`config.mk`:
```
export PLATFORM = ihp-sg13g2
export DESIGN_NAME = fetch_sequencer
export DESIGN_NICKNAME = d
export VERILOG_FILES = /design/src/rtl/fetch_sequencer.sv
export SDC_FILE = /design/constraint.sdc
export NUM_CORES = 1
export LEC_CHECK = 0
export BUFFER_PORTS_ARGS = -buffer_cell sg13g2_buf_2
export CORE_UTILIZATION = 35
export CTS_BUF_LIST = sg13g2_buf_8
export DETAILED_ROUTE_END_ITERATION = 6
export PLACE_DENSITY_LB_ADDON = 0.15
export SETUP_SLACK_MARGIN = 0.1
export SLEW_MARGIN = 40
export SYNTH_ARGS = -nofsm -noshare
export SYNTH_HDL_FRONTEND = slang
export SYNTH_SLANG_ARGS = --single-unit
```
`constraint.sdc`:
```
create_clock -name clk -period 3.65 [get_ports clk]
set_clock_uncertainty 0.2 [all_clocks]
set_input_delay 0.365 -clock clk [delete_from_list [all_inputs] [get_ports clk]]
set_output_delay 0.365 -clock clk [all_outputs]
set_load 0.05 [all_outputs]
```
`src/rtl/fetch_sequencer.sv`:
```
// Instruction fetch sequencer: issues addresses to a one-cycle-latency instruction
// memory and presents fetched words with valid/stall handshake, branch redirect and halt.
module fetch_sequencer #(
  parameter int ADDR_W  = 8,
  parameter int INSTR_W = 9
) (
  input  logic               clk,
  input  logic               reset,
  input  logic               start,
  input  logic [ADDR_W-1:0]  start_addr,
  input  logic               stall,
  input  logic               branch_taken,
  input  logic [ADDR_W-1:0]  branch_target,
  output logic [ADDR_W-1:0]  imem_addr,
  input  logic [INSTR_W-1:0] imem_instr,
  input  logic               imem_done,
  output logic [INSTR_W-1:0] instr,
  output logic               instr_valid,
  output logic [ADDR_W-1:0]  pc_out,
  output logic               halted
);

  typedef enum logic [1:0] {
    ST_IDLE = 2'd0,
    ST_RUN  = 2'd1,
    ST_HALT = 2'd2
  } state_e;

  localparam logic [ADDR_W:0] PC_ONE = {{ADDR_W{1'b0}}, 1'b1};

  state_e             state_q, state_d;
  logic [ADDR_W:0]    fetch_pc_q, fetch_pc_d;
  logic [ADDR_W-1:0]  last_addr_q;
  logic               data_ok_q, data_ok_d;
  logic [INSTR_W-1:0] instr_q, instr_d;
  logic [ADDR_W-1:0]  pc_out_q, pc_out_d;
  logic               valid_q, valid_d;
  logic [ADDR_W-1:0]  issue_addr_s;

  // State and datapath registers; last_addr tracks whatever address was driven.
  always_ff @(posedge clk or posedge reset) begin
    if (reset) begin
      state_q     <= ST_IDLE;
      fetch_pc_q  <= '0;
      last_addr_q <= '0;
      data_ok_q   <= 1'b0;
      instr_q     <= '0;
      pc_out_q    <= '0;
      valid_q     <= 1'b0;
    end else begin
      state_q     <= state_d;
      fetch_pc_q  <= fetch_pc_d;
      last_addr_q <= issue_addr_s;
      data_ok_q   <= data_ok_d;
      instr_q     <= instr_d;
      pc_out_q    <= pc_out_d;
      valid_q     <= valid_d;
    end
  end

  // Next-state and fetch address selection.
  always_comb begin
    state_d      = state_q;
    fetch_pc_d   = fetch_pc_q;
    data_ok_d    = data_ok_q;
    instr_d      = instr_q;
    pc_out_d     = pc_out_q;
    valid_d      = valid_q;
    issue_addr_s = last_addr_q;
    case (state_q)
      ST_IDLE, ST_HALT: begin
        valid_d = 1'b0;
        if (start) begin
          issue_addr_s = start_addr;
          fetch_pc_d   = {1'b0, start_addr} + PC_ONE;
          data_ok_d    = 1'b1;
          state_d      = ST_RUN;
        end else begin
          data_ok_d = 1'b0;
        end
      end
      ST_RUN: begin
        if (branch_taken) begin
          issue_addr_s = branch_target;
          fetch_pc_d   = {1'b0, branch_target} + PC_ONE;
          data_ok_d    = 1'b1;
          valid_d      = 1'b0;
        end else if (!stall || !valid_q) begin
          // Top of address space consumed, or memory reports end of program.
          if ((valid_q && (&pc_out_q)) || (imem_done && data_ok_q)) begin
            valid_d   = 1'b0;
            data_ok_d = 1'b0;
            state_d   = ST_HALT;
          end else begin
            instr_d  = imem_instr;
            pc_out_d = last_addr_q;
            valid_d  = data_ok_q;
            if (!fetch_pc_q[ADDR_W]) begin
              issue_addr_s = fetch_pc_q[ADDR_W-1:0];
              fetch_pc_d   = fetch_pc_q + PC_ONE;
              data_ok_d    = 1'b1;
            end else begin
              data_ok_d = 1'b0;
            end
          end
        end else begin
          issue_addr_s = last_addr_q;
        end
      end
      default: begin
        state_d   = ST_IDLE;
        data_ok_d = 1'b0;
        valid_d   = 1'b0;
      end
    endcase
  end

  // Outputs; the memory address is forced to zero while reset is held.
  always_comb begin
    imem_addr   = reset ? '0 : issue_addr_s;
    instr       = instr_q;
    instr_valid = valid_q;
    pc_out      = pc_out_q;
    halted      = (state_q == ST_HALT);
  end

endmodule

```
==> results of run 1 <==
[cells in the mapped netlist, drive strengths merged]
master | instances | area, sq um
or3 | 2 | 25.40
nand2 | 33 | 250.4
nand2b | 8 | 72.58
nor2b | 5 | 45.36
and3 | 1 | 12.70
o21ai | 5 | 45.36
dfrbpq | 38 | 1862
nor2 | 12 | 90.72
and2 | 9 | 81.65
mux2 | 25 | 455.4
xor2 | 6 | 87.09
a21oi | 23 | 230.4
a221oi | 15 | 217.7
xnor2 | 8 | 116.1
nand3b | 1 | 12.70
or2 | 2 | 19.96
dlygate4sd1 | 1 | 14.52
and4 | 3 | 43.55
nand4 | 2 | 21.77
buf | 11 | 136.1
inv | 3 | 16.33
a21o | 7 | 88.91
nand3 | 6 | 54.43
or4 | 1 | 14.52
nor3 | 12 | 116.1
a22oi | 5 | 54.24
[stage by stage]
step	hold slack (ns)	setup slack, ns	total power, mW	utilization, %	std cells
after detailed placement	0.09108	1.721	1.834	40.48	305
after global routing	0.1146	1.432	2.244	42.42	316
after floorplan	0.07329	1.783	1.620	-	244
after global placement	0.08629	1.717	1.836	40.48	305
final	0.09619	1.596	2.120	42.42	316
after CTS	0.09853	1.570	2.136	42.42	316
[state kept, by name, indices dropped and copies added (netlist names)]
| signal | cells |
|---|---|
| data_ok_q | 1 |
| instr_valid | 1 |
| state_q | 2 |
| last_addr_q | 8 |
| fetch_pc_q | 9 |
| instr | 9 |
| pc_out | 8 |
[power breakdown]
part           internal [mW]  switching (mW)
sequential             0.852           0.110
clock                  0.182           0.111
combinational          0.342           0.522
[cell families after synthesis]
logic type      Yosys count
buf+inv                  15
simple gates             97
compound gates           55
xor+xnor                 14
flops                    38
mux                      25
[worst paths after layout]
kind,start,endpoint
worst max-delay path,pc_out[3]$_DFFE_PP0P_,imem_addr[7]
worst min-delay path,last_addr_q[5]$_DFF_PP0_,last_addr_q[5]$_DFF_PP0_
worst max register to register,state_q[0]$_DFFE_PP0P_,pc_out[3]$_DFFE_PP0P_
worst min register to register,last_addr_q[5]$_DFF_PP0_,last_addr_q[5]$_DFF_PP0_
max in group asynchronous,reset,instr[7]$_DFFE_PP0P_
min in group asynchronous,reset,fetch_pc_q[1]$_DFFE_PP0P_
[cell type report]
cell class	count	area [sq um]
flip-flops and latches	38	1862
inverters	3	16.33
multi-input cells	191	2157
clock buffers	9	212.3
repair buffers	73	633.2
fillers	728	6641
clock inverters	2	10.89
[cells in the final DEF (no fill, tap or decap), types with 7 or more instances in the layout]
cell / instances
sg13g2_buf_2: 57
sg13g2_dfrbpq_1: 38
sg13g2_xnor2_1: 8
sg13g2_nor2_1: 11
sg13g2_and2_1: 9
sg13g2_a221oi_1: 15
sg13g2_buf_8: 9
sg13g2_nand2b_1: 8
sg13g2_nand2_1: 30
sg13g2_a21o_1: 7
sg13g2_nor3_1: 11
sg13g2_mux2_1: 24
sg13g2_a21oi_1: 19
sg13g2_buf_1: 16
[worst max-delay path, cell delays in order (launching register included)]
cell and delay [ns]:
sg13g2_dfrbpq_1 0.21, sg13g2_nand4_1 0.18, sg13g2_or3_1 0.23, sg13g2_a21oi_2 0.16
sg13g2_buf_1 0.19, sg13g2_nand2_1 0.10, sg13g2_a21oi_1 0.09, sg13g2_buf_2 0.17
[layer usage]
layer,share of wire (%),track usage [%],vias up
Metal5,0,0,-
Metal4,2.0,0,0
Metal3,46,9.952,34
Metal2,52,15.12,925
Metal1,-,-,1058
==> summary.md, run 1 <==
The first global-routing pass estimated 14,440 microns of wire. The final critical-path share of the clock period is 56.27%. The logs give 6.113% for the total routing usage reported by global routing and 9 for the pin count of the biggest net entering global routing.

Total number of vias: 2,017. Nature of the critical path startpoint: a register. The flow ran to the end, and the final reports show no timing, DRC or antenna violations. Compared with the post-synthesis result, the final layout area differs by 16.86%. The register area share after synthesis came out at 44.48%.

The post-CTS repair timing setup buffer count is 0. Setup repair after global routing left no endpoint under its margin. The maximum fanout along the worst path was 7; the area share of and/or/nand/nor cells after synthesis was 20.59%. For this run, the top clock speed supported by timing is 486.9 MHz.

The type of the worst setup path is register to output pin. Number of antenna violations at the first check in global routing: 0. TritonCTS built the clock tree. The logs give 0 for the number of hold violations in the final report and 347 for the net count of the finished layout. The routed design could run at a clock period as short as 2.054 ns.

Global routing finished with a remaining overflow of 0. The total area inside the core boundary comes to 0.01153 sq mm. The proportion of synthesized area in mux cells was 10.88%. The tool flagged a number of max-cap violations equal to 0. With fillers left out, the area of the finished cells amounts to 0.004892 sq mm.

Data arrives at the worst endpoint at 1.49 ns. The synthesized netlist devotes 15.21% of its cell area to compound gates. The setup slack of the most critical reg-to-reg path is 1.98 ns, and the number of gates resized after cts is 0. At the later pin of the worst-skew pair, clock insertion delay measures 0.17 ns. The synthesized netlist devotes 4.855% of its cell area to XOR and XNOR gates. After detailed routing, the average wire length per cell comes to 28.54 microns. Synthesis produced 244 cells. The netlist area before placement is 0.004186 sq mm. At the end of routability-driven placement, the weighted congestion stood at 0.4858.

The tree is rooted in a sg13g2_buf_8. Max-fanout violation count: 0. In the final routing, the length of wire on Metal2 measures 4696 microns. The fraction of layout instances using a drive strength above 1 was 24.37%; the net count after synthesis was 275. For this design the top-level I/O count stands at 58.

After synthesis, the largest family of logic cells by area is simple AND/OR/NAND/NOR gates. Dividing total power by cell area gives a power density of 433.4 mW/mm^2. For this run, design rule violations remaining after detail routing come to 0. The die covers 0.02084 sq mm. The detail route stage leaves a number of antenna-violating nets equal to 0. The run gives 28 as the number of placement rows. STA classifies the critical path endpoint as an output pin. Measured along the y axis, the die boundary spans 144.4 microns. The clock input transition at the sequential cells of the worst setup and hold paths is 0.03 ns, and the HPWL after detailed placement is 7282 microns.

The analysis attributes to cell leakage a power of 439.2 nW. The per-cell via count in the routed design was 6.383; the required time of the critical path was 3.08 ns. The logs give 4143 microns for the Metal3 layer wire length in the routed design and 0 for the number of hold-repair buffers added at the cts stage.

Summing all placed instances gives a cell area of 0.004668 sq mm. The number of global-route vias before repair was 2,162; the worst hold path cell count was 2. Tap insertion was completed with 0 tapcells. The number of port buffers is 57.

TritonCTS created 9 clock buffers. Adding up every negative setup slack in the final design gives 0 ns. The number of antenna diodes in the final layout is 0. Headroom to the max-slew limit came out at 87.72%.

The DRC marker count from the first detailed-route iteration is 65, and the maximum resistive drop on vdd is 6.188 mV. Dividing the synthesized area by the synthesized cell count gives 17.16 sq um. The clock passes through at most 2 buffers. The run gives 0 as the number of max-slew violations in the final report. The number of warnings issued by yosys is 1, and the number of iterations in the first detailed-routing pass is 4. The tree built by TritonCTS fans out to 38 sinks. In this run, distinct cell masters in the synthesized netlist total 34. The type of the tightest min-delay check was register to register. The total setup violations reported at the end of the flow came out at 0.

The H-tree was split into 3 levels. The effective utilization at floorplan is 36.30%, and the synthesized flop and latch total is 38. The x dimension of the die came out at 144.4 microns. For this block, the routed nets add up to 9020 microns of wire. The number of cells on the worst reg-to-reg path is 6.

The routed length on Metal4 was 180 microns. The transition time at the pin with the least slew margin came out at 0.3079 ns.
Note: power is estimated with default switching activity, not from simulation.
==> run 2, diff against run 1 <==
==> constraint.sdc (replaced) <==
create_clock -name clk -period 1.7 [get_ports clk]
set_clock_uncertainty 0.2 [all_clocks]
set_input_delay 0.17 -clock clk [delete_from_list [all_inputs] [get_ports clk]]
set_output_delay 0.17 -clock clk [all_outputs]
set_load 0.05 [all_outputs]
==> run 2 against run 1 <==
Die area stayed put. Register-to-register slack got worse by 2.0 ns. Combinational power grew to 2.8 times the previous value. Critical path type unchanged. Largest power group is now combinational logic. Design area increased by 18%. Non-clock buffer count grew 65. Clock-buffer cell count is the same. Sequential cell count is the same. Cell count is 22% higher.
==> summary.md, run 2 (synthesis results as in run 1) <==
The critical path is of the register to output pin type. The wire length of the first global-routing pass is 15,490 microns (+7.3%), and the post-layout minimum cycle time is 1.694 ns. The worst setup path is launched from a register.

Number of DRC violations after detailed routing: 0 (unchanged). The logs give 86.76% (-0.96 points) for the worst-case headroom to the max-slew limit and 0 (unchanged) for the total setup violations reported at the end of the flow. In this run the clock root is driven by a sg13g2_buf_8.

The static leakage is 395.6 nW (-9.9%), and the worst setup slack after placement is 0.08472 ns (-1.636 ns). The logs give 0 (unchanged) for the number of diodes and 0 (unchanged) for the aggregate global routing overflow. HPWL after detailed placement: 7416 microns (+1.8%). In the finished design, the share of the clock period the worst path needs comes to 99.66%. The area overhead of the layout relative to synthesis is 38.06%, and the core box area is 0.01153 sq mm (unchanged). The x dimension of the die is 144.4 microns (unchanged), and the DRC marker count from the first detailed-route iteration is 116 (+78%).

The logs give 2,230 (+11%) for the total number of vias and 1.32 ns (-0.17 ns) for the data arrival time at the worst-slack endpoint. Number of antenna violations at the first check in global routing: 0 (unchanged). The flow ran to the end, and the final reports show no timing, DRC or antenna violations. For the die footprint, the log shows 0.02084 sq mm (unchanged). For the number of placement rows, the log shows 28 (unchanged). The per-cell via count in the routed design is 5.792 (-9.3%). The sum of negative setup slack was 0 ns (unchanged); the number of max-slew violations in the final report was 0 (unchanged).

The timing-limited maximum frequency came out at 590.3 MHz. The power density normalized to cell area is 886.9 mW/mm^2 (+100%), and the total length of routed wires is 10,170 microns (+13%). The max-fanout violation count is 0 (unchanged). The launching point of the worst reg2reg path is pc_out[2]$_DFFE_PP0P_. The top cell types in the final layout, fill and taps aside, are sg13g2_buf_2 (61), sg13g2_buf_1 (52), sg13g2_dfrbpq_1 (27), sg13g2_nand2_1 (24), sg13g2_mux2_1 (24). The startpoint identified for the worst hold timing path is branch_taken.

The tools report the number of global-route vias before repair as 2,232 (+3.2%). The wire length per cell after detailed routing was 26.41 microns (-7.5%); the number of max-capacitance violations reported was 0 (unchanged). Total power of the final layout: 5.125 mW (+140%). The level count of the clock H-tree is 3 (unchanged), and the weighted congestion reported at the end of routability-driven placement is 0.5035 (+3.6%).

The height of the chip was 144.4 microns (unchanged). The post-layout worst setup margin came out at 0.005815 ns (-1.590 ns). Number of hold violations in the final report: 0 (unchanged). The fraction of layout instances using a drive strength above 1 is 31.43% (+7.1 points). The remaining antenna violation count is 0 (unchanged), and the core occupancy in the finished layout is 50.11% (+7.7 points). For the total clock sinks, the log shows 38 (unchanged). The transition time at the pin with the least slew margin is 0.3321 ns (+0.02415 ns). The number of tap cells added at floorplan was 0 (unchanged). Tracing the worst setup path back leads to its startpoint at state_q[1]$_DFFE_PP0P_.

The number of fill cells in the layout is 693 (-4.8%). The total instance count after detailed placement came out at 309 (+1.3%). TritonCTS built the clock tree. The total routing usage reported by global routing came out at 6.615% (+0.50 points). Leaving out fill and tap cells, the most frequent cell in the layout is sg13g2_buf_2. The worst setup path is captured at an output pin. The number of iterations in the first detailed-routing pass is 4 (unchanged), and the post-layout instance count excluding filler cells is 385 (+22%). In this run the worst hold path is classified as input pin to register. Setup repair after global routing could not meet its margin everywhere. The run gives 412 (+19%) as the net count of the finished layout.

The number of buffers created by CTS was 9 (unchanged). The logs give 36.30% (unchanged) for the effective utilization at floorplan and 10.90 mV (+76%) for the maximum resistive drop on vdd. The required time of the critical path is 1.33 ns (-1.75 ns). The largest buffer count on any clock path is 2 (unchanged). The clock insertion delay at the later pin of the skew report was 0.17 ns (about the same). The count of boundary I/O pins was 58 (unchanged); the clock input transition at the sequential cells of the worst setup and hold paths was 0.03 ns (about the same). For the pin count of the biggest net entering global routing, the log shows 9 (unchanged). The maximum fanout along the worst path is 5 (-2), and the number of port buffers is 57 (unchanged).
## run 2: where the power goes
part / internal (mW) / switching (mW)
clock network: 0.399 / 0.245
logic: 1.11 / 1.28
registers: 1.85 / 0.234
## run 2: final cells by class
class / instances / area [sq um] / area share, %
clock buffers: 9 / 212.3 / 3.673
clock inverters: 6 / 32.66 / 0.5651
inverters: 3 / 16.33 / 0.2826
multi-input cells: 191 / 2215 / 38.34
flip-flops and latches: 38 / 1882 / 32.56
repair buffers: 138 / 1421 / 24.58
## run 2: per-layer routing
layer / GRT usage (%) / routed length [microns] / vias up
Metal1: - / - / 1196
Metal2: 16.83 / 5538 / 1010
Metal3: 10.41 / 4530 / 24
Metal4: 0 / 99 / 0
Metal5: 0 / 0 / -
## run 2: final timing paths
| check | to | slack [ns] | cells after the start |
|---|---|---|---|
| max | imem_addr[5] | 0.006 | 8 |
| min | state_q[1]$_DFFE_PP0P_ | 0.07 | 4 |
| max reg2reg | last_addr_q[3]$_DFF_PP0_ | 0.02 | 12 |
| min reg2reg | last_addr_q[1]$_DFF_PP0_ | 0.11 | 2 |
| max in group asynchronous | fetch_pc_q[8]$_DFFE_PP0P_ | 0.61 | 5 |
| min in group asynchronous | pc_out[7]$_DFFE_PP0P_ | 0.33 | 3 |
## run 2: repair_timing
action / CTS / global route
pin swaps: 19 / 13
resized for setup: 31 / 17
setup buffers: 32 / 19
endpoints found under the setup margin: 8 / 29
hold endpoints to repair: 9 / 1
hold buffers: 9 / 1
gates cloned: 0 / 0
## run 2: metrics by stage
step | hold WS, ns | instance area (sq um)
final | 0.07163 | 5779
after detailed placement | 0.1039 | 4754
after global placement | 0.09653 | 4754
after global routing | 0.07222 | 5779
after floorplan | 0.07466 | 4213
after CTS | 0.0009773 | 5536
## run 2: critical path, cell delays in order (launching register included)
cell and delay (ns):
sg13g2_dfrbpq_2 0.19, sg13g2_nand2b_1 0.13, sg13g2_or4_1 0.22, sg13g2_nor2_2 0.14
sg13g2_buf_1 0.10, sg13g2_a221oi_1 0.06, sg13g2_buf_2 0.11, sg13g2_a21oi_2 0.09
sg13g2_buf_8 0.11
